--- src/rtl/rf_access_ctrl_if.sv ---
// Bus bundle for rf_access_ctrl: command handshake, response handshake and
// the register-file strobe/address/data lines.
// slave  : the controller's view.
// master : the view of the surrounding environment (command source,
//          response sink and register file).
interface rf_access_ctrl_if #(
    parameter int ADSize = 5,
    parameter int DASize = 8
);
    logic              cmd_valid;
    logic              cmd_ready;
    logic [1:0]        cmd_op;
    logic [ADSize-1:0] cmd_addr_a;
    logic [ADSize-1:0] cmd_addr_b;
    logic [ADSize-1:0] cmd_addr_d;
    logic [DASize-1:0] cmd_data;

    logic              rsp_valid;
    logic              rsp_ready;
    logic [DASize-1:0] rsp_data1;
    logic [DASize-1:0] rsp_data2;

    logic              rf_enable;
    logic              rf_read;
    logic              rf_write;
    logic [ADSize-1:0] rf_waddr;
    logic [ADSize-1:0] rf_raddr1;
    logic [ADSize-1:0] rf_raddr2;
    logic [DASize-1:0] rf_din;
    logic [DASize-1:0] rf_out1;
    logic [DASize-1:0] rf_out2;

    modport slave (
        input  cmd_valid, cmd_op, cmd_addr_a, cmd_addr_b, cmd_addr_d, cmd_data,
        output cmd_ready,
        output rsp_valid, rsp_data1, rsp_data2,
        input  rsp_ready,
        output rf_enable, rf_read, rf_write, rf_waddr, rf_raddr1, rf_raddr2, rf_din,
        input  rf_out1, rf_out2
    );

    modport master (
        output cmd_valid, cmd_op, cmd_addr_a, cmd_addr_b, cmd_addr_d, cmd_data,
        input  cmd_ready,
        input  rsp_valid, rsp_data1, rsp_data2,
        output rsp_ready,
        input  rf_enable, rf_read, rf_write, rf_waddr, rf_raddr1, rf_raddr2, rf_din,
        output rf_out1, rf_out2
    );
endinterface

--- src/rtl/rf_access_ctrl.sv ---
// rf_access_ctrl: sequences WRITE / READ / ADD commands onto a 32-entry
// register file that samples on negedge and returns read data that is
// captured on the following posedge.
// Optional feature macro: RFCTL_SAT_EN (ADD result saturates to all-ones on
// carry instead of wrapping).
module rf_access_ctrl #(
    parameter int ADSize      = 5,
    parameter int DASize      = 8,
    parameter int STP_REGSize = 32
) (
    input  logic           clk,
    input  logic           rst,
    rf_access_ctrl_if.slave bus
);

    // A register count that the address width cannot reach is a build error.
    if (STP_REGSize > (1 << ADSize)) begin : g_size_check
        $error("rf_access_ctrl: STP_REGSize exceeds the ADSize address range");
    end

    typedef enum logic [2:0] {
        IDLE,
        WR,
        RD,
        CAP,
        ADDWR,
        RESP
    } state_t;

    localparam logic [1:0] OP_NOP   = 2'b00;
    localparam logic [1:0] OP_WRITE = 2'b01;
    localparam logic [1:0] OP_READ  = 2'b10;
    localparam logic [1:0] OP_ADD   = 2'b11;

    state_t            state;
    state_t            next_state;

    logic              ready_q;
    logic [1:0]        op_q;
    logic [ADSize-1:0] addr_d_q;
    logic [DASize-1:0] out1_q;
    logic [DASize-1:0] out2_q;

    logic              rsp_valid_q;
    logic [DASize-1:0] rsp_data1_q;
    logic [DASize-1:0] rsp_data2_q;

    logic [ADSize-1:0] rf_waddr_q;
    logic [ADSize-1:0] rf_raddr1_q;
    logic [ADSize-1:0] rf_raddr2_q;
    logic [DASize-1:0] rf_din_q;

    logic              cmd_ready_c;
    logic              accept;
    logic              rsp_done;
    logic              rf_enable_c;
    logic              rf_read_c;
    logic              rf_write_c;

    logic [DASize:0]   add_full;
    logic              add_carry;
    logic [DASize-1:0] add_sum;

    // Commands are only taken in IDLE and never while reset is being applied.
    assign cmd_ready_c = (state == IDLE) && ready_q;
    assign accept      = bus.cmd_valid && cmd_ready_c;
    assign rsp_done    = rsp_valid_q && bus.rsp_ready;

    // Sum of the two captured read values; with saturation a carry pins the
    // result to all-ones while the carry is still reported.
    always_comb begin
        add_full  = {1'b0, out1_q} + {1'b0, out2_q};
        add_carry = add_full[DASize];
`ifdef RFCTL_SAT_EN
        add_sum   = add_carry ? {DASize{1'b1}} : add_full[DASize-1:0];
`else
        add_sum   = add_full[DASize-1:0];
`endif
    end

    // State register; reset abandons any command in flight.
    always_ff @(posedge clk) begin
        if (!rst) begin
            state <= IDLE;
        end else begin
            state <= next_state;
        end
    end

    // Next-state decode and state-decoded register-file strobes.
    always_comb begin
        next_state  = state;
        rf_enable_c = 1'b0;
        rf_read_c   = 1'b0;
        rf_write_c  = 1'b0;
        case (state)
            IDLE: begin
                if (accept) begin
                    case (bus.cmd_op)
                        OP_WRITE: next_state = WR;
                        OP_READ:  next_state = RD;
                        OP_ADD:   next_state = RD;
                        OP_NOP:   next_state = IDLE;
                        default:  next_state = IDLE;
                    endcase
                end
            end
            WR: begin
                rf_enable_c = 1'b1;
                rf_write_c  = 1'b1;
                next_state  = IDLE;
            end
            RD: begin
                rf_enable_c = 1'b1;
                rf_read_c   = 1'b1;
                next_state  = CAP;
            end
            CAP: begin
                next_state = (op_q == OP_ADD) ? ADDWR : RESP;
            end
            ADDWR: begin
                rf_enable_c = 1'b1;
                rf_write_c  = 1'b1;
                next_state  = RESP;
            end
            RESP: begin
                if (rsp_done) begin
                    next_state = IDLE;
                end
            end
            default: next_state = IDLE;
        endcase
    end

    // Command latching, read capture, result formation and the held
    // address/data lines toward the register file.
    always_ff @(posedge clk) begin
        if (!rst) begin
            ready_q     <= 1'b0;
            op_q        <= OP_NOP;
            addr_d_q    <= '0;
            out1_q      <= '0;
            out2_q      <= '0;
            rsp_valid_q <= 1'b0;
            rsp_data1_q <= '0;
            rsp_data2_q <= '0;
            rf_waddr_q  <= '0;
            rf_raddr1_q <= '0;
            rf_raddr2_q <= '0;
            rf_din_q    <= '0;
        end else begin
            ready_q <= 1'b1;
            if (accept) begin
                op_q     <= bus.cmd_op;
                addr_d_q <= bus.cmd_addr_d;
                if (bus.cmd_op == OP_WRITE) begin
                    rf_waddr_q <= bus.cmd_addr_d;
                    rf_din_q   <= bus.cmd_data;
                end
                if (bus.cmd_op == OP_READ || bus.cmd_op == OP_ADD) begin
                    rf_raddr1_q <= bus.cmd_addr_a;
                    rf_raddr2_q <= bus.cmd_addr_b;
                end
            end
            if (state == RD) begin
                out1_q <= bus.rf_out1;
                out2_q <= bus.rf_out2;
            end
            if (state == CAP) begin
                if (op_q == OP_ADD) begin
                    rsp_data1_q <= add_sum;
                    rsp_data2_q <= {{(DASize-1){1'b0}}, add_carry};
                    rf_waddr_q  <= addr_d_q;
                    rf_din_q    <= add_sum;
                end else begin
                    rsp_data1_q <= out1_q;
                    rsp_data2_q <= out2_q;
                end
            end
            rsp_valid_q <= (state == RESP) && !rsp_done;
        end
    end

    assign bus.cmd_ready = cmd_ready_c;
    assign bus.rsp_valid = rsp_valid_q;
    assign bus.rsp_data1 = rsp_data1_q;
    assign bus.rsp_data2 = rsp_data2_q;
    assign bus.rf_enable = rf_enable_c;
    assign bus.rf_read   = rf_read_c;
    assign bus.rf_write  = rf_write_c;
    assign bus.rf_waddr  = rf_waddr_q;
    assign bus.rf_raddr1 = rf_raddr1_q;
    assign bus.rf_raddr2 = rf_raddr2_q;
    assign bus.rf_din    = rf_din_q;

endmodule

--- src/flat_wrapper.sv ---
// flat-port wrapper written by rule: the top's interface ports become plain ports
module rf_access_ctrl_flat 
#(
    parameter int ADSize      = 5,
    parameter int DASize      = 8,
    parameter int STP_REGSize = 32
)
  (clk, rst, bus_cmd_valid, bus_cmd_op, bus_cmd_addr_a, bus_cmd_addr_b, bus_cmd_addr_d, bus_cmd_data, bus_cmd_ready, bus_rsp_valid, bus_rsp_data1, bus_rsp_data2, bus_rsp_ready, bus_rf_enable, bus_rf_read, bus_rf_write, bus_rf_waddr, bus_rf_raddr1, bus_rf_raddr2, bus_rf_din, bus_rf_out1, bus_rf_out2);
  rf_access_ctrl_if #(.ADSize(ADSize), .DASize(DASize)) bus_i ();
  input  logic clk;
  input  logic rst;
  input wire logic [$bits(bus_i.cmd_valid)-1:0] bus_cmd_valid;
  input wire logic [$bits(bus_i.cmd_op)-1:0] bus_cmd_op;
  input wire logic [$bits(bus_i.cmd_addr_a)-1:0] bus_cmd_addr_a;
  input wire logic [$bits(bus_i.cmd_addr_b)-1:0] bus_cmd_addr_b;
  input wire logic [$bits(bus_i.cmd_addr_d)-1:0] bus_cmd_addr_d;
  input wire logic [$bits(bus_i.cmd_data)-1:0] bus_cmd_data;
  output wire logic [$bits(bus_i.cmd_ready)-1:0] bus_cmd_ready;
  output wire logic [$bits(bus_i.rsp_valid)-1:0] bus_rsp_valid;
  output wire logic [$bits(bus_i.rsp_data1)-1:0] bus_rsp_data1;
  output wire logic [$bits(bus_i.rsp_data2)-1:0] bus_rsp_data2;
  input wire logic [$bits(bus_i.rsp_ready)-1:0] bus_rsp_ready;
  output wire logic [$bits(bus_i.rf_enable)-1:0] bus_rf_enable;
  output wire logic [$bits(bus_i.rf_read)-1:0] bus_rf_read;
  output wire logic [$bits(bus_i.rf_write)-1:0] bus_rf_write;
  output wire logic [$bits(bus_i.rf_waddr)-1:0] bus_rf_waddr;
  output wire logic [$bits(bus_i.rf_raddr1)-1:0] bus_rf_raddr1;
  output wire logic [$bits(bus_i.rf_raddr2)-1:0] bus_rf_raddr2;
  output wire logic [$bits(bus_i.rf_din)-1:0] bus_rf_din;
  input wire logic [$bits(bus_i.rf_out1)-1:0] bus_rf_out1;
  input wire logic [$bits(bus_i.rf_out2)-1:0] bus_rf_out2;
  assign bus_i.cmd_valid = bus_cmd_valid;
  assign bus_i.cmd_op = bus_cmd_op;
  assign bus_i.cmd_addr_a = bus_cmd_addr_a;
  assign bus_i.cmd_addr_b = bus_cmd_addr_b;
  assign bus_i.cmd_addr_d = bus_cmd_addr_d;
  assign bus_i.cmd_data = bus_cmd_data;
  assign bus_cmd_ready = bus_i.cmd_ready;
  assign bus_rsp_valid = bus_i.rsp_valid;
  assign bus_rsp_data1 = bus_i.rsp_data1;
  assign bus_rsp_data2 = bus_i.rsp_data2;
  assign bus_i.rsp_ready = bus_rsp_ready;
  assign bus_rf_enable = bus_i.rf_enable;
  assign bus_rf_read = bus_i.rf_read;
  assign bus_rf_write = bus_i.rf_write;
  assign bus_rf_waddr = bus_i.rf_waddr;
  assign bus_rf_raddr1 = bus_i.rf_raddr1;
  assign bus_rf_raddr2 = bus_i.rf_raddr2;
  assign bus_rf_din = bus_i.rf_din;
  assign bus_i.rf_out1 = bus_rf_out1;
  assign bus_i.rf_out2 = bus_rf_out2;
  rf_access_ctrl #(.ADSize(ADSize), .DASize(DASize), .STP_REGSize(STP_REGSize)) u_core (.clk(clk), .rst(rst), .bus(bus_i));
endmodule
--- config.mk ---
export PLATFORM = asap7
export DESIGN_NAME = rf_access_ctrl_flat
export DESIGN_NICKNAME = d
export VERILOG_FILES = /design/src/rtl/rf_access_ctrl_if.sv /design/src/rtl/rf_access_ctrl.sv /design/src/flat_wrapper.sv
export SDC_FILE = /design/constraint.sdc
export NUM_CORES = 1
export LEC_CHECK = 0
export ABC_AREA = 1
export ABC_CLOCK_PERIOD_IN_PS = 360
export BUFFER_PORTS_ARGS = -buffer_cell BUFx2_ASAP7_75t_R
export CAP_MARGIN = 25
export CORE_UTILIZATION = 59
export CORNER = BC
export CTS_BUF_LIST = BUFx16f_ASAP7_75t_R
export CTS_CLUSTER_SIZE = 25
export DETAILED_ROUTE_END_ITERATION = 8
export PLACE_DENSITY = 0.87
export SYNTH_ARGS = -nofsm -noshare
export SYNTH_HDL_FRONTEND = slang
export SYNTH_SLANG_ARGS = --single-unit
--- constraint.sdc ---
# times in ps, capacitances in fF
create_clock -name clk -period 360 [get_ports clk]
set_input_delay 0 -clock clk [delete_from_list [all_inputs] [get_ports clk]]
set_output_delay 0 -clock clk [all_outputs]
set_load 10 [all_outputs]
==> results.json, run 1 <==
{
  "status": "finished clean",
  "yosysSeqAreaShare_pct": 38.7,
  "port_buffers": 88,
  "post-cts-setup-buffer-count": 0,
  "critPathMaxStageDelay_ps": 67,
  "dp_hpwl_microns": 746,
  "fin_crit_sh_pct": 67.6,
  "max_freq_mhz": 4110,
  "rsz0062_at_grt": "false",
  "initial_core_util_pct": 61.7,
  "skew_ps": 3.64,
  "critPathLaunchType": "flip-flop",
  "swShare_pct": 25.8,
  "p_int_w": 0.000645,
  "min_path_type": "input pin to flip-flop",
  "fin_crit_ps": 243,
  "wl_per_cell_microns": 1.75,
  "end_kind": "flip-flop",
  "seqPwrFrac_pct": 35.9,
  "fp.dieW_microns": 11.2,
  "worstMarginPinSlew_ps": 132,
  "required_ps": 392,
  "slew-limit-headroom_pct": 58.8,
  "cts_root_buf": "BUFx16f",
  "grt_pass1_wl_mm": 1.79,
  "drc_errors": 0,
  "io_pins": 89,
  "drt_iter0_drc": 80,
  "n_antenna_cell": 0,
  "setup_ws_ps": 117,
  "synth.largest_area_cell": "DFFHQNx1",
  "num_rows": 33,
  "postLayoutCoreUtil_pct": 81.3,
  "path_clk_slew_ps": 9,
  "postSynthAreaPerCell_sq_um": 0.125,
  "core_sq_um": 81.8,
  "ys_ff_latch": 67,
  "drive_gt1_share_pct": 47.4,
  "gr-total-overflow": 0,
  "syn2layout_area_growth_pct": 31.9,
  "grt_pass1_vias": 4076,
  "numCtsBuffers": 9,
  "leakage_nw": 43.7,
  "setup_viol": 0,
  "vias_per_cell": 6.37,
  "hold_viol": 0,
  "cp_slowest_cell": "NOR2x1",
  "worstSkewPairLatency_ps": 37,
  "grt_max_degree": 43,
  "firstDrtPassIters": 4,
  "pre_cts_ws_ps": 119,
  "finalMaxSlewViolations": 0,
  "gr-usage-all-layers_pct": 11.2,
  "peakVddDrop_uv": 4640,
  "setup-tns-final_ps": 0,
  "vias": 4019,
  "p_switching_w": 0.000224,
  "synthesis.nets": 451,
  "worst-path-max-fanout": 19,
  "maxCapViolCount": 0,
  "path_cells": "INVx3, NOR2x2, NAND2x2, NOR2x1, AO22x1, AND2x2",
  "cts_sinks": 67,
  "crit_family": "simple AND/OR/NAND/NOR gates",
  "critPathBufInv": 1,
  "pwr-share-comb_pct": 15.6,
  "worstSetupPathType": "flip-flop to flip-flop",
  "synth_top_area_share_pct": 38.7,
  "syn_inst": 405,
  "yosys_warnings": 1,
  "power_w": 0.000869,
  "finalNetCount": 606,
  "htree_levels": 3,
  "synth_cell_type_count": 32,
  "yosys-top-cells-area": "DFFHQNx1 39%, OA21x2 12%, AOI21x1 8.1%, INVx1 6.9%, NAND2x1 4.7%",
  "cts_tree": "done",
  "wirelength_mm": 1.10,
  "die_h_microns": 11.2,
  "clock_power_share_pct": 48.5,
  "clock_path_buffers": 2,
  "antenna_left": 0,
  "p_per_area_nw_per_um2": 13100,
  "critPathArrivalTime_ps": 275,
  "die-area_sq_um": 126,
  "gp_congestion": 0.573,
  "synth_area_sq_um": 50.4
}
[tightest hold or removal path: stages]
cell     delay (ps)
BUFx2            10
AND2x2           13
OR4x1            17
AOI21x1           8
[sequential cells by signal, indices dropped and copies added, names as in the netlist, 8 cells and up]
signal and count:
u_core.out1_q 8, u_core.bus.rsp_data2 8, u_core.bus.rf_din 8, u_core.out2_q 8
u_core.bus.rsp_data1 8
[cells in the final DEF (no fill, tap or decap), drive strengths merged, types with 4 or more instances in the layout]
master	synthesis	routed
BUF	18	173
INV	83	88
DFFHQN	67	67
OA21	61	61
AOI21	35	35
NAND2	28	28
NOR2	27	27
OAI21	15	15
AOI22	13	13
AND3	13	13
AND2	9	9
AO21	7	7
AO22	7	7
XOR2	4	4
[power groups by stage]
| stage | Clock [W] | Sequential, W | Combinational (W) |
|---|---|---|---|
| finish | 0.000421 | 0.000312 | 0.000136 |
| global route | 0.000431 | 0.000312 | 0.000140 |
| CTS | 0.000422 | 0.000312 | 0.000134 |
| detailed placement | 0 | 0.000319 | 0.000117 |
| global placement | 0 | 0.000318 | 0.000116 |
| floorplan | 0 | 0.000318 | 0.0000956 |
[synthesized netlist by cell type, drive strengths merged]
| cell type | n |
|---|---|
| NOR2 | 27 |
| OAI21 | 15 |
| XNOR2 | 2 |
| INV | 83 |
| AOI211 | 2 |
| DFFHQN | 67 |
| OR4 | 2 |
| AO22 | 7 |
| NAND2 | 28 |
| AND4 | 2 |
| AND3 | 13 |
| AOI22 | 13 |
| NOR3 | 1 |
| FA | 1 |
| XOR2 | 4 |
| AO21 | 7 |
| AOI21 | 35 |
| AND2 | 9 |
| AOI221 | 1 |
| OA21 | 61 |
| NAND3 | 1 |
| OR2 | 3 |
| OA211 | 3 |
| BUF | 18 |
[final timing paths]
| path | slack, ps | endpoint | depth (start not counted) | startpoint |
|---|---|---|---|---|
| hold / removal | 1 | u_core.state[2] | 4 | bus_rsp_ready |
| setup / recovery | 117 | u_core.bus.rsp_data2[4] | 6 | u_core.state[2] |
| setup reg to reg | 117 | u_core.bus.rsp_data2[4] | 6 | u_core.state[2] |
| hold reg to reg | 49 | u_core.bus.rf_waddr[0] | 3 | u_core.bus.rf_waddr[0] |
[final cells by class]
cell class	count	area [sq um]
repair buffers	162	11.8
clock buffers	11	3.53
multi-input cells	237	25.6
flip-flops and latches	67	19.5
well taps	66	1.92
clock inverters	5	0.365
inverters	83	3.75
fillers	334	15.3
[logic make-up (layout without fill, tap and decap cells)]
group                      Yosys count  after routing  share of synthesized area [%]
and+or+nand+nor                     86             86                           15.9
AOI/OAI and AO/OA                  144            144                           32.5
buffers and inverters              101            261                           10.6
adders and majority gates            1              1                          0.405
DFF                                 67             67                           38.7
xor gates and xnor gates             6              6                           1.91
[timing repair]
item                       4_1_cts  5_1_grt
hold endpoints to repair        45        0
hold buffers                    72        0
resized for setup                0        0
setup endpoints to repair        0        0
[stage by stage]
stage               area (sq um)  instances  hold slack [ps]
CTS                         66.5        631            0.317
finish                      66.5        631            0.952
global route                66.5        631             1.66
global placement            57.4        543             16.8
detailed placement          57.4        543             17.1
floorplan                   50.4        405            -9.20
[layer usage]
metal / track usage, % / vias up / wire (microns)
M6: 0 / 0 / 0
M2: 22.2 / 2097 / 377
M4: 4.33 / 58 / 123
M7: 0 / - / 0
M1: - / 1619 / -
M5: 3.72 / 0 / 47
M3: 24.1 / 245 / 556
No activity file was read; power rests on OpenSTA's default activity.
==> run 2: changes to the inputs <==
- ABC_AREA: 1 -> 0
- ABC_CLOCK_PERIOD_IN_PS: 360 -> 220
- CORE_UTILIZATION: 59 -> 50
- PLACE_DENSITY: 0.87 -> 0.79
- clock period: 360 -> 220 ps (I/O delays scaled with it)
==> run 2 against run 1 <==
  * First-iteration DRC count is 30% lower
  * Synthesized area decreased by 2.4%
  * Wire length decreased by 8.2%
  * Final cell count is 4.3% lower
  * Clock power increased by 55%
  * Global-route usage down 2.2 points
  * Critical path depth is the same
  * Sequential cell count is the same
==> results.json, run 2 <==
{
  "drc_errors": 0,
  "fin_crit_ps": 212,
  "grt.m3_usage_pct": 18.1,
  "postSynthAreaPerCell_sq_um": 0.131,
  "p_per_area_nw_per_um2": 27900,
  "initial_core_util_pct": 51.2,
  "finalMaxSlewViolations": 0,
  "finalNetCount": 573,
  "cts_sinks": 67,
  "slew-limit-headroom_pct": 71.9,
  "port_buffers": 88,
  "gr-usage-all-layers_pct": 8.96,
  "worstSkewPairLatency_ps": 38,
  "mostFrequentLayoutCell": "BUFx2",
  "hold_viol": 0,
  "vias": 3888,
  "antenna_left": 0,
  "grt_pass1_vias": 3763,
  "critPathLaunchType": "flip-flop",
  "max_freq_mhz": 4710,
  "synthArstFlopShare_pct": 0,
  "grt_max_degree": 38,
  "syn2layout_area_growth_pct": 32.8,
  "wirelength_mm": 1.01,
  "synthesis.nets": 421,
  "synth-compound-area-share_pct": 26.8,
  "synth_area_sq_um": 49.2,
  "cts_root_buf": "BUFx16f",
  "setup-tns-final_ps": 0,
  "end_kind": "output port",
  "power_w": 0.00182,
  "worst-path-max-fanout": 11,
  "grt_pass1_wl_mm": 1.63,
  "synth_fa_ha_area_share_pct": 1.48,
  "peakVddDrop_uv": 10100,
  "synth_cell_type_count": 35,
  "yosys.area_share.simple_pct": 17.2,
  "clock_path_buffers": 2,
  "dp_hpwl_microns": 716,
  "setup_viol": 0,
  "rsz0062_at_grt": "false",
  "required_ps": 220,
  "maxCapViolCount": 0,
  "num_rows": 36,
  "synth_top_area_share_pct": 39.7,
  "worstSetupPathType": "flip-flop to output port",
  "die_h_microns": 11.9,
  "synth_common_cells": "67 x DFFHQNx1, 53 x INVx1, 50 x OA211x2",
  "mostFrequentLayoutCells": "156 x BUFx2, 65 x DFFHQNx1, 53 x INVx1, 50 x OA211x2, 44 x NAND2x1",
  "htree_levels": 3,
  "numCtsBuffers": 9,
  "drive_gt1_share_pct": 56.8,
  "postLayoutCoreUtil_pct": 68.0,
  "worstMarginPinSlew_ps": 89.9,
  "yosys-top-cells-area": "DFFHQNx1 40%, OA211x2 12%, NAND2x1 7.8%, INVx1 4.7%, OAI22x1 4.1%",
  "skew_ps": 3.94,
  "io_pins": 89,
  "stdcell_count": 604,
  "yosysSeqAreaShare_pct": 39.7,
  "yosys_warnings": 1,
  "placed_cells": 520,
  "synth-main-ff-cell": "DFFHQNx1",
  "core_sq_um": 96.1,
  "synth_comb_area_leader": "compound AO/OA/AOI/OAI gates",
  "status": "finished clean",
  "critPathArrivalTime_ps": 212,
  "drt_iter0_drc": 56,
  "wl_per_cell_microns": 1.68,
  "gr-max-usage-layer": "M2",
  "synth.largest_area_cell": "DFFHQNx1",
  "fin_crit_sh_pct": 96.5,
  "leakage_nw": 44.6,
  "m4_usage_pct": 3.01,
  "firstDrtPassIters": 2,
  "path_clk_slew_ps": 10,
  "yosysMostFrequentCell": "DFFHQNx1",
  "syn_inst": 375,
  "gp_congestion": 0.557,
  "gr-total-overflow": 0,
  "use_m2_pct": 19.2,
  "vias_per_cell": 6.44,
  "synth_xor_area_share_pct": 4.24,
  "cts_tree": "done",
  "min_path_type": "input pin to flip-flop",
  "die-area_sq_um": 142,
  "fp.dieW_microns": 11.9,
  "n_antenna_cell": 0,
  "ys_ff_latch": 67
}
## run 2: layer usage
layer  part of all wire, %  vias to the layer above  wire (microns)
M1                       -                     1569               -
M2                      38                     2046             384
M3                      47                      222             481
M4                      10                       51             102
M5                     4.6                        0              47
M6                       0                        0               0
M7                       0                        -               0
## run 2: logic make-up (layout without fill, tap and decap cells)
kind of cell,Yosys count,after routing
DFF,67,67
xor gates and xnor gates,13,13
buffers and inverters,86,243
AOI/OAI and AO/OA,112,112
and+or+nand+nor,92,92
adders and majority gates,5,5
## run 2: repair_timing
item	CTS	global route
setup buffers	0	0
gates resized for setup	2	1
pin swaps	0	0
endpoints found under the setup margin	1	1
hold buffers	66	2
hold endpoints to repair	37	2
## run 2: final timing paths
| kind | slack, ps | cells after the start | to | start |
|---|---|---|---|---|
| hold reg to reg | 49 | 2 | u_core.bus.rsp_data2[6] | u_core.bus.rsp_data2[6] |
| setup reg to reg | 15 | 5 | u_core.bus.rsp_data2[4] | u_core.state[1] |
| hold / removal | 0.9 | 3 | u_core.bus.rf_din[2] | bus_cmd_data[2] |
| setup / recovery | 8 | 6 | bus_rf_enable | u_core.state[2] |
## run 2: worst max-delay path, stage by stage (launching register included)
cell	delay, ps
DFFHQNx2	51
BUFx3	22
NAND2x1	16
OR2x6	25
INVx1	14
OR2x2	19
BUFx2	25
## run 2: per-stage QoR
stage          setup slack (ps)  hold WS (ps)  area [sq um]
3_5_place_dp               15.5          22.5          56.6
5_1_grt                   0.335         0.384          65.4
6_report                   7.78         0.863          65.4
2_1_floorplan              13.0         -9.20          49.2
3_3_place_gp               18.0          22.4          56.6
4_1_cts                   0.726        0.0573          65.1
## run 2: layout make-up
class                           count  area [sq um]
Clock inverter                      6         0.452
Inverter                           53          2.32
Multi-Input combinational cell    222          24.6
Timing Repair Buffer              174          13.1
Clock buffer                       10          3.21
Fill cell                         494          30.7
Sequential cell                    67          19.6
Tap cell                           72          2.10
## run 2: where the power goes
group / switching (W) / internal (W)
sequential: 0.0000548 / 0.000555
combinational: 0.000302 / 0.000259
clock: 0.000226 / 0.000425
==> run 3: changes to the inputs <==
- ABC_CLOCK_PERIOD_IN_PS: 220 -> 184
- clock period: 220 -> 184 ps (I/O delays scaled with it)
==> run 3 against run 2 <==
  * The flow now finishes with violations (setup timing)
  * Sequential share of layout area fell by 1.5 points
  * Utilization rose by 3.7 points
  * Clock power rose by 6.0%
  * Global-route usage rose by 0.32 points
  * Clock-buffer cell count fell by 1
  * Hold slack improved by 5.0 ps
  * First-iteration DRC count did not move
  * Sequential cell count did not move
  * Cell area rose by 5.5%
==> results.json, run 3 (synthesis results as in run 2) <==
{
  "drt-m2-wl_microns": 383,
  "critPathLaunchType": "flip-flop",
  "syn2layout_area_growth_pct": 40.1,
  "worst-path-max-fanout": 4,
  "p_per_area_nw_per_um2": 31700,
  "end_kind": "flip-flop",
  "leakage_nw": 49.8,
  "required_ps": 216,
  "cts_sinks": 67,
  "wl_m4_microns": 107,
  "pwr-share-comb_pct": 35.4,
  "vias_per_cell": 6.39,
  "postLayoutCoreUtil_pct": 71.8,
  "fillers": 451,
  "violations": "setup timing",
  "topRoutingLayerUsed": "M5",
  "p_switching_w": 0.000689,
  "mostFrequentLayoutCell": "BUFx2",
  "m3WireLength_microns": 516,
  "grt_pass1_wl_mm": 1.68,
  "fin_crit_sh_pct": 104,
  "dpl-instance-area_sq_um": 59.3,
  "seqPwrFrac_pct": 33.1,
  "max_freq_mhz": 5240,
  "fp.dieW_microns": 11.9,
  "swShare_pct": 31.5,
  "status": "complete, but fails checks",
  "path_clk_slew_ps": 9,
  "gp_congestion": 0.541,
  "worstSetupPathType": "flip-flop to flip-flop",
  "firstDrtPassIters": 3,
  "skew_ps": 2.82,
  "htree_levels": 3,
  "design_area_sq_um": 69.0,
  "drt_iter0_drc": 56,
  "pre_cts_ws_ps": -16.9,
  "die-area_sq_um": 142,
  "maxCapViolCount": 0,
  "initial_core_util_pct": 51.2,
  "cts_root_buf": "BUFx16f",
  "peakVddDrop_uv": 14000,
  "worstMarginPinSlew_ps": 73.4,
  "p_int_w": 0.00150,
  "setup_viol": 7,
  "finalNetCount": 607,
  "gr-total-overflow": 0,
  "n_antenna_cell": 0,
  "slew-limit-headroom_pct": 77.1,
  "min_path_type": "input pin to flip-flop",
  "core_sq_um": 96.1,
  "drive_gt1_share_pct": 62.1,
  "whs_ps": 5.87,
  "rsz0062_at_grt": "true",
  "vias": 4062,
  "wirelength_mm": 1.05,
  "io_pins": 89,
  "drc_errors": 0,
  "numCtsBuffers": 9,
  "fin_crit_ps": 191,
  "antenna_left": 0,
  "die_h_microns": 11.9,
  "critPathArrivalTime_ps": 222,
  "worstSkewPairLatency_ps": 37,
  "port_buffers": 88,
  "setup_ws_ps": -6.73,
  "dp_hpwl_microns": 744,
  "hold_viol": 0,
  "mostFrequentLayoutCells": "158 x BUFx2, 62 x DFFHQNx1, 51 x INVx1, 50 x OA211x2, 39 x BUFx3",
  "clock_power_share_pct": 31.5,
  "num_rows": 36,
  "grt_pass1_vias": 3813,
  "cts_tree": "done",
  "power_w": 0.00219,
  "gr-usage-all-layers_pct": 9.28,
  "finalMaxSlewViolations": 0,
  "wl_per_cell_microns": 1.64,
  "grt_max_degree": 38,
  "clock_path_buffers": 2
}
run 3: changes by cell type in the layout (fill, tap and decap cells not counted), sizes merged:
cell | before | now
BUF | 184 | 217
INV | 59 | 58
run 3: worst paths after layout:
kind / cells after the start / slack [ps] / from / endpoint
worst min register to register: 2 / 48 / u_core.bus.rsp_data2[1] / u_core.bus.rsp_data2[1]
worst max-delay path: 5 / -7 / u_core.out2_q[1] / u_core.bus.rsp_data1[7]
worst max register to register: 5 / -7 / u_core.out2_q[1] / u_core.bus.rsp_data1[7]
worst min-delay path: 2 / 6 / rst / u_core.bus.rf_din[2]
run 3: metal layers:
layer | GRT usage, % | vias to the layer above
M6 | 0 | 0
M5 | 3.20 | 0
M7 | 0 | -
M3 | 18.9 | 233
M2 | 19.6 | 2141
M1 | - | 1634
M4 | 3.64 | 54
run 3: metrics by stage:
stage / setup TNS [ps] / cells
floorplan: -91.3 / 375
global placement: -54.1 / 545
detailed placement: -119 / 545
CTS: -31.1 / 633
global route: -84.1 / 636
finish: -28.9 / 636
run 3: area by class of cell:
| type | count | area [sq um] | area share, % |
|---|---|---|---|
| clock buffer | 9 | 2.89 | 4.19 |
| clock inverter | 5 | 0.277 | 0.402 |
| inverter | 53 | 2.36 | 3.42 |
| multi-input combinational | 222 | 25.2 | 36.5 |
| sequential | 67 | 19.6 | 28.4 |
| tap | 72 | 2.10 | 3.04 |
| timing repair buffer | 208 | 16.5 | 24.0 |
run 3: power by group through the flow:
stage | clock network (W) | registers, W | logic, W
after detailed placement | 0 | 0.000731 | 0.000691
after global routing | 0.000714 | 0.000728 | 0.000802
after global placement | 0 | 0.000730 | 0.000688
after floorplan | 0 | 0.000717 | 0.000571
after CTS | 0.000693 | 0.000723 | 0.000753
final | 0.000690 | 0.000725 | 0.000774
run 3: what timing repair did:
item / CTS / global route
cloned: 0 / 1
resized for setup: 11 / 11
setup endpoints to repair: 11 / 19
setup buffers: 5 / 2
hold endpoints to repair: 40 / 1
pin swaps: 9 / 9
hold buffers: 69 / 1
run 3: worst max-delay path: stages (launching register included):
cell and delay [ps]:
DFFHQNx1 45, OA211x2 33, OR5x1 38, AO211x2 21, AND5x2 22, AO221x2 25
